==> src/rtl/xgmii_pktgen_pkg.sv <==
// Shared XGMII constants, FSM state encoding and the 64-bit-wide reflected
// Ethernet CRC-32 step used by the test-frame generator.
package xgmii_pktgen_pkg;

    localparam logic [7:0]  XGMII_IDLE      = 8'h07;
    localparam logic [7:0]  XGMII_START     = 8'hfb;
    localparam logic [7:0]  XGMII_TERM      = 8'hfd;
    localparam logic [7:0]  XGMII_ERROR     = 8'hfe;
    localparam logic [63:0] XGMII_IDLE_WORD = 64'h0707070707070707;
    localparam logic [63:0] XGMII_PREAMBLE  = 64'hd5555555555555fb;

    typedef enum logic [2:0] {
        ST_IDLE,
        ST_PRE,
        ST_DATA,
        ST_FCS,
        ST_GAP
    } state_e;

    // Lane 0 goes first and each byte is consumed LSB first.
    function automatic logic [31:0] crc32_next64(input logic [31:0] crc,
                                                 input logic [63:0] data);
        logic [31:0] c;
        c = crc;
        for (int i = 0; i < 64; i++) begin
            if (c[0] ^ data[i]) c = (c >> 1) ^ 32'hedb88320;
            else                c = c >> 1;
        end
        return c;
    endfunction

endpackage

==> src/rtl/xgmii_pktgen_crc64.sv <==
// Registered Ethernet CRC-32 consuming one 64-bit word per enabled cycle.
// fcs_next is the complemented next-state CRC, ready to place on the wire.
module xgmii_crc64
    import xgmii_pktgen_pkg::*;
(
    input  logic        xgemac_clk_156,
    input  logic        sys_rst,
    input  logic        clr,
    input  logic        en,
    input  logic [63:0] data,
    output logic [31:0] fcs_next
);

    logic [31:0] crc_q;
    logic [31:0] crc_d;
    logic [31:0] crc_step;

    always_comb begin
        crc_step = crc32_next64(crc_q, data);
        crc_d    = crc_q;
        if (clr)     crc_d = 32'hffffffff;
        else if (en) crc_d = crc_step;
    end

    assign fcs_next = ~crc_step;

    always_ff @(posedge xgemac_clk_156 or posedge sys_rst) begin
        if (sys_rst) crc_q <= 32'hffffffff;
        else         crc_q <= crc_d;
    end

endmodule

==> src/rtl/xgmii_pktgen.sv <==
// 10GbE test-frame generator: bursts or continuous frames carrying a sequence
// number and transmit timestamp, with a CRC-32 FCS, on one 64-bit XGMII lane set.
//
//   state | meaning
//   IDLE  | idle words, waiting for start
//   PRE   | start/preamble word
//   DATA  | header words then byte-index payload
//   FCS   | FCS in lanes 0-3, terminate in lane 4
//   GAP   | inter-frame idle words
module xgmii_pktgen
    import xgmii_pktgen_pkg::*;
#(
    parameter logic [47:0] DST_MAC   = 48'hffffffffffff,
    parameter logic [47:0] SRC_MAC   = 48'h001122334455,
    parameter logic [15:0] ETHERTYPE = 16'h88b5,
    parameter int          MAX_WORDS = 190
)(
    input  logic        xgemac_clk_156,
    input  logic        sys_rst,
    input  logic        start,
    input  logic        stop,
    input  logic [7:0]  cfg_frame_words,
    input  logic [7:0]  cfg_ifg_words,
    input  logic [31:0] cfg_burst,
    output logic [63:0] xgmii_txd,
    output logic [7:0]  xgmii_txc,
    output logic        busy,
    output logic        done,
    output logic [31:0] ts_count,
    output logic [31:0] tx_frames
);

    localparam logic [7:0] MAX_W     = 8'(MAX_WORDS);
    localparam logic [7:0] MIN_FRAME = 8'd8;
    localparam logic [7:0] MIN_IFG   = 8'd2;

    state_e      state_q, state_d;
    logic        run_end_q, run_end_d;
    logic [7:0]  word_idx_q, word_idx_d;
    logic [7:0]  gap_cnt_q, gap_cnt_d;
    logic [7:0]  frame_words_q, frame_words_d;
    logic [7:0]  ifg_q, ifg_d;
    logic        cont_q, cont_d;
    logic [31:0] burst_rem_q, burst_rem_d;
    logic        stop_seen_q, stop_seen_d;
    logic [31:0] seq_q, seq_d;
    logic [31:0] ts_q, ts_d;
    logic [31:0] ts_count_q, ts_count_d;
    logic [31:0] tx_frames_q, tx_frames_d;
    logic [63:0] txd_q, txd_d;
    logic [7:0]  txc_q, txc_d;
    logic        busy_q, busy_d;
    logic        done_q, done_d;

    logic [7:0]       frame_clamp, ifg_clamp;
    logic             start_ok, stop_eff, last_word, burst_hit;
    logic [7:0][7:0]  data_bytes;
    logic [63:0]      data_word;
    logic [31:0]      fcs_next;

    always_comb begin
        frame_clamp = cfg_frame_words;
        if (cfg_frame_words < MIN_FRAME)  frame_clamp = MIN_FRAME;
        else if (cfg_frame_words > MAX_W) frame_clamp = MAX_W;
        ifg_clamp = (cfg_ifg_words < MIN_IFG) ? MIN_IFG : cfg_ifg_words;
    end

    // A start landing while the last gap word is still on the wire is dropped.
    assign start_ok  = start && !run_end_q;
    assign stop_eff  = stop_seen_q | stop;
    assign last_word = (word_idx_q == frame_words_q - 8'd1);
    assign burst_hit = !cont_q && (burst_rem_q == 32'd0);

    always_ff @(posedge xgemac_clk_156 or posedge sys_rst) begin
        if (sys_rst) begin
            state_q   <= ST_IDLE;
            run_end_q <= 1'b0;
        end else begin
            state_q   <= state_d;
            run_end_q <= run_end_d;
        end
    end

    always_comb begin
        state_d   = state_q;
        run_end_d = 1'b0;
        case (state_q)
            ST_IDLE: if (start_ok) state_d = ST_PRE;
            ST_PRE:  state_d = ST_DATA;
            ST_DATA: if (last_word) state_d = ST_FCS;
            ST_FCS:  state_d = ST_GAP;
            ST_GAP: begin
                if (gap_cnt_q == 8'd0) begin
                    if (burst_hit || stop_eff) begin
                        state_d   = ST_IDLE;
                        run_end_d = 1'b1;
                    end else begin
                        state_d = ST_PRE;
                    end
                end
            end
            default: state_d = ST_IDLE;
        endcase
    end

    always_comb begin
        word_idx_d    = word_idx_q;
        gap_cnt_d     = gap_cnt_q;
        frame_words_d = frame_words_q;
        ifg_d         = ifg_q;
        cont_d        = cont_q;
        burst_rem_d   = burst_rem_q;
        stop_seen_d   = stop_eff;
        seq_d         = seq_q;
        ts_d          = ts_q;
        tx_frames_d   = tx_frames_q;
        ts_count_d    = ts_count_q + 32'd1;
        case (state_q)
            ST_IDLE: begin
                stop_seen_d = 1'b0;
                if (start_ok) begin
                    frame_words_d = frame_clamp;
                    ifg_d         = ifg_clamp;
                    cont_d        = (cfg_burst == 32'd0);
                    burst_rem_d   = cfg_burst;
                    seq_d         = 32'd0;
                    stop_seen_d   = stop;
                end
            end
            ST_PRE: begin
                word_idx_d = 8'd0;
                ts_d       = ts_count_q + 32'd1;
            end
            // Hold the index on the last word so the FCS cycle still sees it.
            ST_DATA: if (!last_word) word_idx_d = word_idx_q + 8'd1;
            ST_FCS: begin
                gap_cnt_d   = ifg_q - 8'd1;
                seq_d       = seq_q + 32'd1;
                tx_frames_d = tx_frames_q + 32'd1;
                if (!cont_q) burst_rem_d = burst_rem_q - 32'd1;
            end
            ST_GAP: begin
                if (gap_cnt_q == 8'd0) stop_seen_d = 1'b0;
                else                   gap_cnt_d   = gap_cnt_q - 8'd1;
            end
            default: ;
        endcase
    end

    always_ff @(posedge xgemac_clk_156 or posedge sys_rst) begin
        if (sys_rst) begin
            word_idx_q    <= 8'd0;
            gap_cnt_q     <= 8'd0;
            frame_words_q <= MIN_FRAME;
            ifg_q         <= MIN_IFG;
            cont_q        <= 1'b0;
            burst_rem_q   <= 32'd0;
            stop_seen_q   <= 1'b0;
            seq_q         <= 32'd0;
            ts_q          <= 32'd0;
            ts_count_q    <= 32'd0;
            tx_frames_q   <= 32'd0;
        end else begin
            word_idx_q    <= word_idx_d;
            gap_cnt_q     <= gap_cnt_d;
            frame_words_q <= frame_words_d;
            ifg_q         <= ifg_d;
            cont_q        <= cont_d;
            burst_rem_q   <= burst_rem_d;
            stop_seen_q   <= stop_seen_d;
            seq_q         <= seq_d;
            ts_q          <= ts_d;
            ts_count_q    <= ts_count_d;
            tx_frames_q   <= tx_frames_d;
        end
    end

    always_comb begin
        for (int i = 0; i < 8; i++) data_bytes[i] = {word_idx_q[4:0], 3'(i)};
        case (word_idx_q)
            8'd0: begin
                for (int i = 0; i < 6; i++) data_bytes[i] = DST_MAC[47-8*i -: 8];
                data_bytes[6] = SRC_MAC[47:40];
                data_bytes[7] = SRC_MAC[39:32];
            end
            8'd1: begin
                for (int i = 0; i < 4; i++) data_bytes[i] = SRC_MAC[31-8*i -: 8];
                data_bytes[4] = ETHERTYPE[15:8];
                data_bytes[5] = ETHERTYPE[7:0];
                data_bytes[6] = seq_q[31:24];
                data_bytes[7] = seq_q[23:16];
            end
            8'd2: begin
                data_bytes[0] = seq_q[15:8];
                data_bytes[1] = seq_q[7:0];
                for (int i = 0; i < 4; i++) data_bytes[2+i] = ts_q[31-8*i -: 8];
                data_bytes[6] = 8'h00;
                data_bytes[7] = 8'h00;
            end
            default: ;
        endcase
    end

    assign data_word = data_bytes;

    xgmii_crc64 u_crc (
        .xgemac_clk_156 (xgemac_clk_156),
        .sys_rst        (sys_rst),
        .clr            (state_q == ST_PRE),
        .en             ((state_q == ST_DATA) && !last_word),
        .data           (data_word),
        .fcs_next       (fcs_next)
    );

    always_comb begin
        txd_d  = XGMII_IDLE_WORD;
        txc_d  = 8'hff;
        busy_d = (state_q != ST_IDLE);
        done_d = run_end_q;
        case (state_q)
            ST_PRE: begin
                txd_d = XGMII_PREAMBLE;
                txc_d = 8'h01;
            end
            ST_DATA: begin
                txd_d = data_word;
                txc_d = 8'h00;
            end
            ST_FCS: begin
                txd_d = {XGMII_IDLE, XGMII_IDLE, XGMII_IDLE, XGMII_TERM, fcs_next};
                txc_d = 8'hf0;
            end
            default: ;
        endcase
    end

    always_ff @(posedge xgemac_clk_156 or posedge sys_rst) begin
        if (sys_rst) begin
            txd_q  <= XGMII_IDLE_WORD;
            txc_q  <= 8'hff;
            busy_q <= 1'b0;
            done_q <= 1'b0;
        end else begin
            txd_q  <= txd_d;
            txc_q  <= txc_d;
            busy_q <= busy_d;
            done_q <= done_d;
        end
    end

    assign xgmii_txd = txd_q;
    assign xgmii_txc = txc_q;
    assign busy      = busy_q;
    assign done      = done_q;
    assign ts_count  = ts_count_q;
    assign tx_frames = tx_frames_q;

endmodule

==> config.mk <==
export PLATFORM = ihp-sg13g2
export DESIGN_NAME = xgmii_pktgen
export DESIGN_NICKNAME = d
export VERILOG_FILES = /design/src/rtl/xgmii_pktgen_pkg.sv /design/src/rtl/xgmii_pktgen_crc64.sv /design/src/rtl/xgmii_pktgen.sv
export SDC_FILE = /design/constraint.sdc
export NUM_CORES = 1
export LEC_CHECK = 0
export BUFFER_PORTS_ARGS = -buffer_cell sg13g2_buf_1
export CORE_UTILIZATION = 30
export DETAILED_ROUTE_END_ITERATION = 8
export SYNTH_ARGS = -nofsm -noshare
export SYNTH_HDL_FRONTEND = slang
export SYNTH_SLANG_ARGS = --single-unit
==> constraint.sdc <==
create_clock -name xgemac_clk_156 -period 11.8 [get_ports xgemac_clk_156]
set_input_delay 2.36 -clock xgemac_clk_156 [delete_from_list [all_inputs] [get_ports xgemac_clk_156]]
set_output_delay 2.36 -clock xgemac_clk_156 [all_outputs]
set_load 0.1 [all_outputs]
Word level (Yosys, flattened, before mapping)
Index checks and enable logic that the tools add are counted.
{"block": "word_totals", "latch_bits": 0, "inputBits": 52, "ramBits": 0, "ff_bits": 304, "memories": 0, "rom_bits": 0, "wordCells": 287, "out_inout_bits": 138}
{"block": "classes", "shifts": 0, "eq_ne": 13, "n_reduce_logical": 23, "n_mux": 92, "addsub": 8, "mul": 0, "n_bitwise": 130, "order_cmp": 3, "div": 0}
{"op": "32-bit two-way mux", "count": 69}
{"op": "13-bit inverter with 14-bit output", "count": 64}
{"op": "64-bit one-hot mux with 3 select lines", "count": 2}
{"op": "32-bit one-hot mux with 2 select lines", "count": 2}
{"op": "32-bit by 1-bit adder with 32-bit output, second input constant", "count": 3}
{"op": "32-bit logical NOT", "count": 2}
{"op": "1-bit bitwise XOR", "count": 64}
{"op": "8-bit two-way mux", "count": 5}
{"op": "32-bit inverter", "count": 1}
{"op": "8-bit one-hot mux with 2 select lines", "count": 2}
{"op": "32-bit by 1-bit subtractor with 32-bit output, second input constant", "count": 1}
{"op": "8-bit one-hot mux with 3 select lines", "count": 1}
{"op": "8-bit by 1-bit subtractor with 8-bit output, second input constant", "count": 3}
{"op": "8-bit logical NOT", "count": 2}
{"op": "3-bit one-hot mux with 5 select lines", "count": 1}
{"op": "2-bit != test, second input constant", "count": 6}
{"op": "3-bit two-way mux", "count": 3}
{"op": "8-bit by 1-bit adder with 8-bit output, second input constant", "count": 1}
{"op": "8-bit by 1-bit equality test with 1-bit output, second input constant", "count": 1}
{"op": "8-bit by 2-bit equality test with 1-bit output, second input constant", "count": 1}
{"op": "8-bit equality test", "count": 1}
{"op": "8-bit greater-than comparator, second input constant", "count": 1}
{"op": "8-bit by 2-bit less-than comparator with 1-bit output, second input constant", "count": 1}
{"op": "8-bit by 4-bit less-than comparator with 1-bit output, second input constant", "count": 1}
{"op": "other kinds (14)", "count": 31}

Logic depth before layout (Yosys ltp)
Gate-level depths: netlist of the first run.
{"block": "logic_depth", "ltp_word": 132, "mapped_depth": 34, "mapped_depth_nobuf": 23}

Modules after synthesis
From an unflattened synthesis of the first run, not the netlist that was laid out.
{"block": "unflattened", "hier_cells": 2203, "hier_area_um2": 35944.0}
{"module": "xgmii_pktgen", "seq_area_each_um2": 13080.0, "cells_per_inst": 1405, "area_each_um2": 24050.6, "n_inst": 1}
{"module": "xgmii_crc64", "seq_area_each_um2": 1567.6, "cells_per_inst": 798, "area_each_um2": 11893.4, "n_inst": 1}

Worst setup path before layout of the first run
Ideal clock, no wire load.
{"block": "synth_timing", "path_type": "reg-to-reg", "start": "reg word_idx_q[5]", "end": "reg txd_q[22], in the netlist xgmii_txd[22]", "path_slack_ns": 7.044, "required_time_ns": 11.676, "path_buffers": 8, "setup_time_ns": 0.124, "synth_period_minus_slack_ns": 4.756, "stages_incl_launch_ff": 32, "arrival_time_ns": 4.632, "cell_sequence": "dfrbpq_1 buf_8 or4_1 buf_2 nor3_1 a21oi_1 xnor2_1 xnor2_1 buf_4 xnor2_1 xnor2_1 buf_2 xnor2_1 xnor2_1 xnor2_1 buf_2 xnor2_1 xor2_1 xnor2_1 buf_1 xnor2_1 xnor2_1 xnor2_1 xor2_1 xnor2_1 xnor2_1 buf_2 xnor2_1 buf_2 xnor2_1 a221oi_1 nor2_1"}
{"block": "synth_via", "elab_chain_cells": 96, "word_cells_on_any_way": 190, "classes_between": "eq/ne (2); mux (66); bitwise (121); reduce/logical (1)"}
{"element": "start, declared", "line": "xgmii_pktgen.sv:39", "source": "logic [7:0] word_idx_q, word_idx_d;"}
{"element": "start signal, assigned", "line": "xgmii_pktgen.sv:164", "source": "word_idx_q <= word_idx_d;"}
{"element": "8-bit by 2-bit equality test with 1-bit output, or another cell as far along", "line": "xgmii_pktgen.sv:180", "source": "case (word_idx_q)"}
{"element": "64-bit one-hot mux with 3 select lines (*)", "line": "xgmii_pktgen.sv:180"}
{"element": "parallel branches: the longest is 93 deep, another holds 32-bit two-way mux"}
{"element": "64-bit one-hot mux with 3 select lines (*)", "line": "xgmii_pktgen.sv:220", "source": "case (state_q)"}
{"element": "via txd_d[22]", "line": "xgmii_pktgen.sv:50", "source": "logic [63:0] txd_q, txd_d;"}
{"element": "end signal, assigned", "line": "xgmii_pktgen.sv:244", "source": "txd_q <= txd_d;"}
{"element": "end, declared", "line": "xgmii_pktgen.sv:50"}
Mark *: on every way through the listed nets, which the timed path passes.
A chain may end at the register's enable or synchronous reset.

Final worst setup path of the first run
{"block": "layout_timing", "start": "reg word_idx_q[2]", "end": "reg txd_q[22], in the netlist xgmii_txd[22]"}
Same word-level chain as after synthesis.

==> results of run 1 <==
-- synth_stat cells, types with 3 or more instances --
cell type  number  area share [%]
or3_1           7            0.25
or4_1           3            0.12
buf_8           4            0.26
nand3b_1       10            0.35
a22oi_1        24            0.72
nor4_1         16            0.48
buf_1         192             3.9
nor2b_1        11            0.28
nand4_1        12            0.36
nor3_1         43             1.1
xor2_1        159             6.4
dfrbpq_1      299              41
a21oi_2         3            0.12
o21ai_1       205             5.2
or2_1           5            0.13
nand3_1        80             2.0
inv_1          96             1.4
buf_2          24            0.60
buf_4           6            0.24
nand2b_1       51             1.3
xnor2_1       538              22
mux2_1         36             1.8
a21o_1         19            0.67
and2_1         24            0.60
nor2_1        124             2.5
a221oi_1        8            0.32
and3_1         15            0.53
nand2_1       112             2.3
a21oi_1       140             3.5
-- final cells by class --
cell class	count	area share, %
multi-input cells	1651	48.8
flip-flops and latches	299	37.5
repair buffers	353	6.56
clock buffers	50	5.80
inverters	97	1.36
-- state kept, by name, indices dropped and copies added, names as in the netlist, 3 cells and up --
register and count:
xgmii_txd 64, gap_cnt_q 8, frame_words_q 8, ifg_q 8, seq_q 32, xgmii_txc 3
ts_count 32, u_crc.crc_q 32, word_idx_q 8, tx_frames 32, ts_q 32, burst_rem_q 32
state_q 3
-- metrics by stage --
| step | area [um^2] | hold slack, ns | std cells | worst slack (ns) | utilization, % |
|---|---|---|---|---|---|
| 5_1_grt | 39100 | 0.229 | 2450 | 4.47 | 32.8 |
| 3_5_place_dp | 36800 | 0.222 | 2400 | 5.10 | 30.9 |
| 6_report | 39100 | 0.217 | 2450 | 4.88 | 32.8 |
| 4_1_cts | 39100 | 0.226 | 2450 | 5.08 | 32.8 |
| 3_3_place_gp | 36800 | 0.223 | 2400 | 5.26 | 30.9 |
| 2_1_floorplan | 36100 | 0.191 | 2274 | 4.19 | - |
-- cells by family after synthesis --
family	Yosys count
flops	299
simple gates	519
buf+inv	324
compound gates	399
mux	36
xor+xnor	697
-- layout by cell type, fill, tap and decap left out, drive strengths merged, types with 3 or more instances in the layout --
master  Yosys  layout
or4         3       3
nand2b     51      51
and2       24      24
and3       15      15
xor2      159     159
a221oi      8       8
xnor2     538     538
a21oi     143     143
nor2b      11      11
nand3b     10      10
nand4      12      12
nor2      124     124
nor3       43      43
or2         5       5
nand3      80      80
mux2       36      36
inv        97      97
dfrbpq    299     299
a21o       19      19
buf       227     403
or3         7       7
o21ai     205     205
a22oi      24      24
nor4       18      18
nand2     114     114
-- worst max path at each step --
stage	start	endpoint
2_1_floorplan	sys_rst	burst_rem_q[0]
3_3_place_gp	word_idx_q[4]	xgmii_txd[29]
3_5_place_dp	word_idx_q[2]	xgmii_txd[4]
4_1_cts	word_idx_q[2]	xgmii_txd[22]
5_1_grt	word_idx_q[2]	xgmii_txd[29]
6_report	word_idx_q[2]	xgmii_txd[22]
-- per-layer routing --
metal / share of wire (%) / vias up / wire, um / global-route usage (%)
Metal2: 51 / 7473 / 43000 / 17.9
Metal3: 44 / 474 / 37100 / 11.6
Metal5: 0.088 / - / 74 / 0
Metal4: 4.8 / 8 / 4060 / 0.351
Metal1: - / 7915 / - / -
==> impl_metrics.tcl, run 1 <==
set metrics [dict create \
    num_vias 15870 \
    whs_path_depth 0 \
    worstMarginPinSlew_ns 0.606 \
    cts_max_level 3 \
    slew_headroom_pct 75.8 \
    drt-initial-drc-count 1134 \
    insertedDiodeCount 0 \
    yosysWarnings 1 \
    cp.depth 25 \
    rsz0062_at_grt "false" \
    core_area_um2 119000 \
    start_util_pct 30.3 \
    grt_pass1_wl_um 123000 \
    hold_viol 0 \
    grt.overflow.total 0 \
    worst_clock_skew_ns 0.0137 \
    regArea_um2 14600 \
    cts_buffers 47 \
    tap-cell-count 0 \
    worstSetupPathType "flip-flop to flip-flop" \
    crit_family "XOR/XNOR gates" \
    fillers 7717 \
    hold_end "done" \
    rr_worst_depth 25 \
    critical_path.startpoint_type "flip-flop" \
    slowest_delay_ns 0.50 \
    cpMaxStageDelayCell "xnor2_1" \
    synth.area.mux_share_pct 1.81 \
    io_buffers 189 \
    required_ns 11.96 \
    path_max_fanout 8 \
    synth_comb_area_leader "XOR/XNOR gates" \
    grt_pass1_vias 16019 \
    clk_pin_slew_worst_paths_ns 0.03 \
    dieWidth_um 382 \
    hold_start "done_d" \
    die_area_um2 146000 \
    grt_usage_pct 7.31 \
    max_freq_mhz 145 \
    cts_tree "done" \
    antenna_found_initial 0 \
    syn-num-nets 2326 \
    clock_sink_count 299 \
    netlist_instances 2274 \
    ys.flop_type "dfrbpq_1" \
    r2r_setup_slack_ns 4.88 \
    ant_nets 0 \
    gp_congestion 0.549 \
    synth-seq-area-share_pct 40.6 \
    r2r-start "word_idx_q[2]" \
    clock_tree.root_cell "buf_16" \
    vias_per_cell 6.48 \
    hold_buffers 0 \
    tns_ns 0 \
    clock_latency_ns 0.28 \
    grt_max_degree 9 \
    hpwl_um 69800 \
    drv_fanout 0 \
    route.detailed.drc 0 \
    clockBufferDepth 3 \
    reg2reg_to "xgmii_txd[22]" \
    fin_crit_sh_pct 58.6 \
    die_h_um 382 \
    synth.avg_cell_area_um2 15.9 \
    drive_above_1_share_pct 2.37 \
    setup_violations 0 \
    synth_compound_area_share_pct 10.5 \
    period_minus_slack_ns 6.92 \
    worst_path_most_repeated_cell "xnor2_1" \
    synth_area_um2 36100 \
    row_count 91 \
    wire_per_inst_um 34.4 \
    num-nets-final 2501 \
    synthXorXnorAreaFrac_pct 28.0 \
    area_delta_synth_final_pct 8.29 \
    ctsResizeCount 0 \
    hold_path_class "flip-flop to flip-flop" \
    synth_cell_types 34 \
    end_kind "flip-flop" \
    cts_setup_buffers 0 \
    slew_viol_final 0 \
    synth_seq_cells 299 \
    synthSimpleGateAreaFrac_pct 12.5 \
    dr.pass1.iters 5 \
    pin_count 190 \
    outcome "completed" \
    multi_input_area_um2 19100 \
    maxCapViolCount 0 \
    worst_ep_arrival_time_ns 7.07 \
    crit_buf_inv 2 \
    totalWireLength_um 84300 \
]
Power of run 1 is not shown: default switching activity piles up to over one toggle a cycle in this logic, so the estimate is an artifact.
==> run 2: changes to the inputs <==
==> constraint.sdc (replaced) <==
create_clock -name xgemac_clk_156 -period 6.5 [get_ports xgemac_clk_156]
set_input_delay 1.3 -clock xgemac_clk_156 [delete_from_list [all_inputs] [get_ports xgemac_clk_156]]
set_output_delay 1.3 -clock xgemac_clk_156 [all_outputs]
set_load 0.1 [all_outputs]
==> impl_metrics.tcl, run 2 (synthesized netlist as in run 1, its figures left out) <==
set metrics [dict create \
    end_kind "flip-flop" \
    slew_headroom_pct 67.2 \
    ant_nets 0 \
    period_minus_slack_ns 6.14 \
    fin_crit_sh_pct 94.4 \
    antenna_found_initial 0 \
    hold_path_class "flip-flop to flip-flop" \
    top_usage_layer "Metal2" \
    worst_path_most_repeated_cell "xnor2_1" \
    grt_usage_pct 7.56 \
    vias_per_cell 6.41 \
    whs_path_depth 0 \
    critical_path.startpoint_type "flip-flop" \
    crit_chain "nor4_2 -> nand2_2 -> a21oi_1 -> xnor2_1 -> xnor2_1 -> xnor2_1 -> xnor2_1 -> buf_1 -> xnor2_1 -> xnor2_1 -> xnor2_1 -> xor2_1 -> xor2_1 -> xnor2_1 -> xnor2_1 -> xor2_1 -> xnor2_1 -> xor2_1 -> xor2_1 -> xor2_1 -> xnor2_1 -> xnor2_1 -> inv_2 -> o21ai_1" \
    gp_congestion 0.527 \
    slowest_delay_ns 0.35 \
    grt.overflow.total 0 \
    start_util_pct 30.3 \
    path_max_fanout 8 \
    grt_max_degree 9 \
    drive_above_1_share_pct 2.52 \
    insertedDiodeCount 0 \
    hold_viol 0 \
    maxCapViolCount 0 \
    dr.pass1.iters 4 \
    worst_ep_arrival_time_ns 6.28 \
    fin_hold_ws_ns 0.234 \
    worstSetupPathType "flip-flop to flip-flop" \
    drt-initial-drc-count 1083 \
    cts_tree "done" \
    required_ns 6.65 \
    layout_common_cells "xnor2_1, buf_1, dfrbpq_1" \
    max_freq_mhz 163 \
    dieWidth_um 382 \
    grt_pass1_wl_um 127000 \
    cpMaxStageDelayCell "nor4_2" \
    tns_ns 0 \
    use_metal3_pct 12.0 \
    worst_clock_skew_ns 0.0234 \
    hpwl_um 71000 \
    route.detailed.drc 0 \
    core_area_um2 119000 \
    cts_buffers 47 \
    rr_worst_depth 24 \
    clk_pin_slew_worst_paths_ns 0.03 \
    setup_violations 0 \
    slew_viol_final 0 \
    die_area_um2 146000 \
    row_count 91 \
    clock_sink_count 299 \
    wire_per_inst_um 34.4 \
    num_vias 16030 \
    pin_count 190 \
    clockBufferDepth 3 \
    die_h_um 382 \
    final_common_cell "xnor2_1" \
    use_metal2_pct 18.6 \
    totalWireLength_um 85900 \
    outcome "completed" \
    ctsResizeCount 0 \
    tap-cell-count 0 \
    worstMarginPinSlew_ns 0.822 \
    grt_pass1_vias 16504 \
    grtUsagemetal4_pct 0.331 \
    area_delta_synth_final_pct 9.32 \
    num-nets-final 2550 \
    cts_max_level 3 \
    clock_latency_ns 0.29 \
    clock_tree.root_cell "buf_16" \
    io_buffers 189 \
    largest_register_ffs 64 \
    drv_fanout 0 \
]
[run 2: through the flow]
stage	utilization, %	setup WS, ns	instances	area [um^2]
6_report	33.1	0.365	2499	39400
5_1_grt	33.1	-0.0136	2499	39400
4_1_cts	33.0	0.235	2485	39300
3_5_place_dp	31.1	0.285	2435	37100
3_3_place_gp	31.1	0.419	2435	37100
2_1_floorplan	-	1.74	2274	36100
[run 2: worst paths after layout]
path	endpoint	from	slack, ns
setup / recovery	u_crc.crc_q[18]	word_idx_q[5]	0.36
min in group asynchronous	xgmii_txd[31]	sys_rst	1.29
hold reg to reg	done	done_d	0.23
hold / removal	done	done_d	0.23
setup reg to reg	u_crc.crc_q[18]	word_idx_q[5]	0.36
max in group asynchronous	burst_rem_q[17]	sys_rst	3.84
[run 2: timing repair]
item                                    in CTS  in global routing
endpoints found under the hold margin        0                  0
hold buffers                                 0                  0
setup buffers                                0                 14
endpoints found under the setup margin       0                 24
[run 2: layout make-up]
class | instances | area (um^2)
Timing Repair Buffer | 402 | 2930
Sequential cell | 299 | 14600
Multi-Input combinational cell | 1651 | 19100
Inverter | 97 | 532
Fill cell | 7749 | 79600
Clock buffer | 50 | 2270
[run 2: layer usage]
| layer | wire (um) | share of wire (%) |
|---|---|---|
| Metal5 | 82 | 0.095 |
| Metal4 | 3430 | 4.0 |
| Metal3 | 37800 | 44 |
| Metal2 | 44500 | 52 |
[run 2: worst max-delay path: cells and delay by family, from the launching register on]
family	cells	cell delay [ns]
AO/OA/AOI/OAI	2	0.32
AND/OR/NAND/NOR	2	0.63
flip-flops	1	0.23
buffers and inverters	2	0.32
XOR/XNOR	18	4.50
Power of run 2 is left out for the same reason.
==> run 3: changes to the inputs <==
--- a/config.mk
+++ b/config.mk
@@ -10,4 +10,5 @@
 export DETAILED_ROUTE_END_ITERATION = 8
 export SYNTH_ARGS = -nofsm -noshare
 export SYNTH_HDL_FRONTEND = slang
+export SYNTH_HIERARCHICAL = 1
 export SYNTH_SLANG_ARGS = --single-unit
==> constraint.sdc (replaced) <==
create_clock -name xgemac_clk_156 -period 6.6 [get_ports xgemac_clk_156]
set_input_delay 1.32 -clock xgemac_clk_156 [delete_from_list [all_inputs] [get_ports xgemac_clk_156]]
set_output_delay 1.32 -clock xgemac_clk_156 [all_outputs]
set_load 0.1 [all_outputs]
==> impl_metrics.tcl, run 3 <==
set metrics [dict create \
    outcome "completed" \
    grt_pass1_vias 16263 \
    hold_path_class "flip-flop to flip-flop" \
    synth-seq-area-share_pct 40.8 \
    antenna_found_initial 1 \
    rsz0062_at_grt "false" \
    totalWireLength_um 85400 \
    post_dp_cell_area_um2 37500 \
    netlist_instances 2203 \
    die_area_um2 145000 \
    route.detailed.drc 0 \
    max_freq_mhz 159 \
    top_layer "Metal5" \
    synth_top_cells_by_area "dfrbpq_1, xnor2_1, xor2_1" \
    reg2reg_to "xgmii_txd[8]" \
    clock_tree.root_cell "buf_16" \
    hold_viol 0 \
    yosys.area.top_type "dfrbpq_1" \
    core_area_um2 119000 \
    rr_worst_depth 26 \
    hold_end "done" \
    tap-cell-count 0 \
    hold_buffers 0 \
    worst_ep_arrival_time_ns 6.43 \
    area_delta_synth_final_pct 11.0 \
    pin_count 190 \
    slew_headroom_pct 78.8 \
    clockBufferDepth 3 \
    path_max_fanout 8 \
    critical_path.startpoint_type "flip-flop" \
    clock_sink_count 299 \
    dr.pass1.iters 5 \
    final_common_cell "xnor2_1" \
    clk_pin_slew_worst_paths_ns 0.03 \
    cts_tree "done" \
    synth_area_um2 35900 \
    wl_metal3_um 39300 \
    slew_viol_final 0 \
    routed-wl-metal4_um 3010 \
    synth.avg_cell_area_um2 16.3 \
    row_count 91 \
    worstMarginPinSlew_ns 0.530 \
    vias_per_cell 6.32 \
    required_ns 6.75 \
    hold_start "done_d" \
    ant_nets 0 \
    wire_per_inst_um 34.2 \
    die_h_um 381 \
    tns_ns 0 \
    synth_top_cells_by_count "xnor2_1, dfrbpq_1, xor2_1, nor2_1, o21ai_1" \
    worstSetupPathType "flip-flop to flip-flop" \
    cts_buffers 47 \
    num_vias 15768 \
    grt_usage_pct 7.54 \
    maxCapViolCount 0 \
    cts_max_level 3 \
    dieWidth_um 381 \
    setup_violations 0 \
    fin_crit_sh_pct 95.1 \
    largest_register_ffs 64 \
    drt-initial-drc-count 826 \
    hpwl_um 70600 \
    grt_max_degree 9 \
    synth_cell_types 33 \
    whs_path_depth 0 \
    clock_latency_ns 0.28 \
    synth_top_area_share_pct 40.8 \
    fillers 7687 \
    r2r_setup_slack_ns 0.32 \
    synth_seq_cells 299 \
    num-nets-final 2544 \
    grt.overflow.total 0 \
    synth_most_common_cell "xnor2_1" \
    yosysWarnings 4 \
    grt_pass1_wl_um 125000 \
    drv_fanout 0 \
    route.layer.metal2.wl_um 42700 \
    io_buffers 189 \
    insertedDiodeCount 0 \
    drive_above_1_share_pct 2.69 \
    ys.flop_type "dfrbpq_1" \
    layout_common_cells "xnor2_1, buf_1, dfrbpq_1" \
    period_minus_slack_ns 6.28 \
    gp_congestion 0.546 \
    worst_clock_skew_ns 0.0157 \
    final_area_um2 39900 \
    end_kind "flip-flop" \
    r2r-start "word_idx_q[3]" \
    syn-num-nets 2255 \
    start_util_pct 30.2 \
]
## run 3: cell count changes after synthesis, sizes merged, moves of 10 or more
cell,before,now
nand2b,51,30
a21oi,143,117
nor2,124,148
nor2b,11,47
buf,227,144
inv,97,87
nand3,80,69
and2,24,40
mux2,36,63
a21o,19,47
nand4,12,27
o21ai,205,136
xnor2,538,554
## run 3: how the worst max path moves through the flow
stage,endpoint,start,depth (start not counted)
floorplan,burst_rem_q[0],sys_rst,1
global placement,xgmii_txd[15],word_idx_q[3],26
detailed placement,xgmii_txd[8],word_idx_q[3],24
CTS,xgmii_txd[8],word_idx_q[3],24
global route,xgmii_txd[8],word_idx_q[3],24
finish,xgmii_txd[8],word_idx_q[3],26
## run 3: final cells by class
type / instances / area [um^2] / area share (%)
multi-input combinational: 1673 / 19700 / 49.4
sequential: 299 / 14600 / 36.7
timing repair buffer: 384 / 2800 / 7.02
clock buffer: 50 / 2270 / 5.69
inverter: 87 / 474 / 1.19
## run 3: repair_timing
| item | CTS | global route |
|---|---|---|
| setup endpoints to repair | 0 | 58 |
| setup buffers | 0 | 18 |
| resized for setup | 0 | 1 |
## run 3: kinds of logic after synthesis
family / synth area share, %
AO/OA/AOI/OAI: 9.12
flip-flops: 40.8
AND/OR/NAND/NOR: 13.9
XOR/XNOR: 28.6
multiplexers: 3.18
buffers and inverters: 4.47
## run 3: critical path: stages (launching register included)
cell	delay, ns
dfrbpq_1	0.23
or4_1	0.30
nor3_2	0.25
and2_1	0.26
nor2_1	0.17
xnor2_1	0.16
buf_1	0.17
buf_1	0.15
xnor2_1	0.15
xnor2_1	0.30
xor2_1	0.42
xnor2_1	0.19
xnor2_1	0.13
xnor2_1	0.23
xor2_1	0.33
xor2_1	0.24
xnor2_1	0.27
xor2_1	0.18
xnor2_1	0.19
xor2_1	0.25
xnor2_1	0.18
xor2_1	0.32
xnor2_1	0.29
xnor2_1	0.36
xnor2_1	0.20
mux2_1	0.15
nor2_1	0.06
## run 3: metrics by stage
| stage | worst slack, ns | hold WS [ns] | cells | utilization [%] |
|---|---|---|---|---|
| final | 0.321 | 0.226 | 2493 | 33.6 |
| after CTS | 0.0990 | 0.199 | 2475 | 33.4 |
| after floorplan | 0.563 | 0.201 | 2203 | - |
| after detailed placement | 0.119 | 0.223 | 2425 | 31.5 |
| after global placement | 0.135 | 0.215 | 2425 | 31.5 |
| after global routing | 0.0130 | 0.207 | 2493 | 33.6 |
## run 3: metal layers
layer | vias to the layer above | GRT usage [%]
Metal5 | - | 0.109
Metal3 | 370 | 12.6
Metal1 | 8013 | -
Metal4 | 10 | 0.355
Metal2 | 7375 | 17.5
Power of run 3 is left out for the same reason.
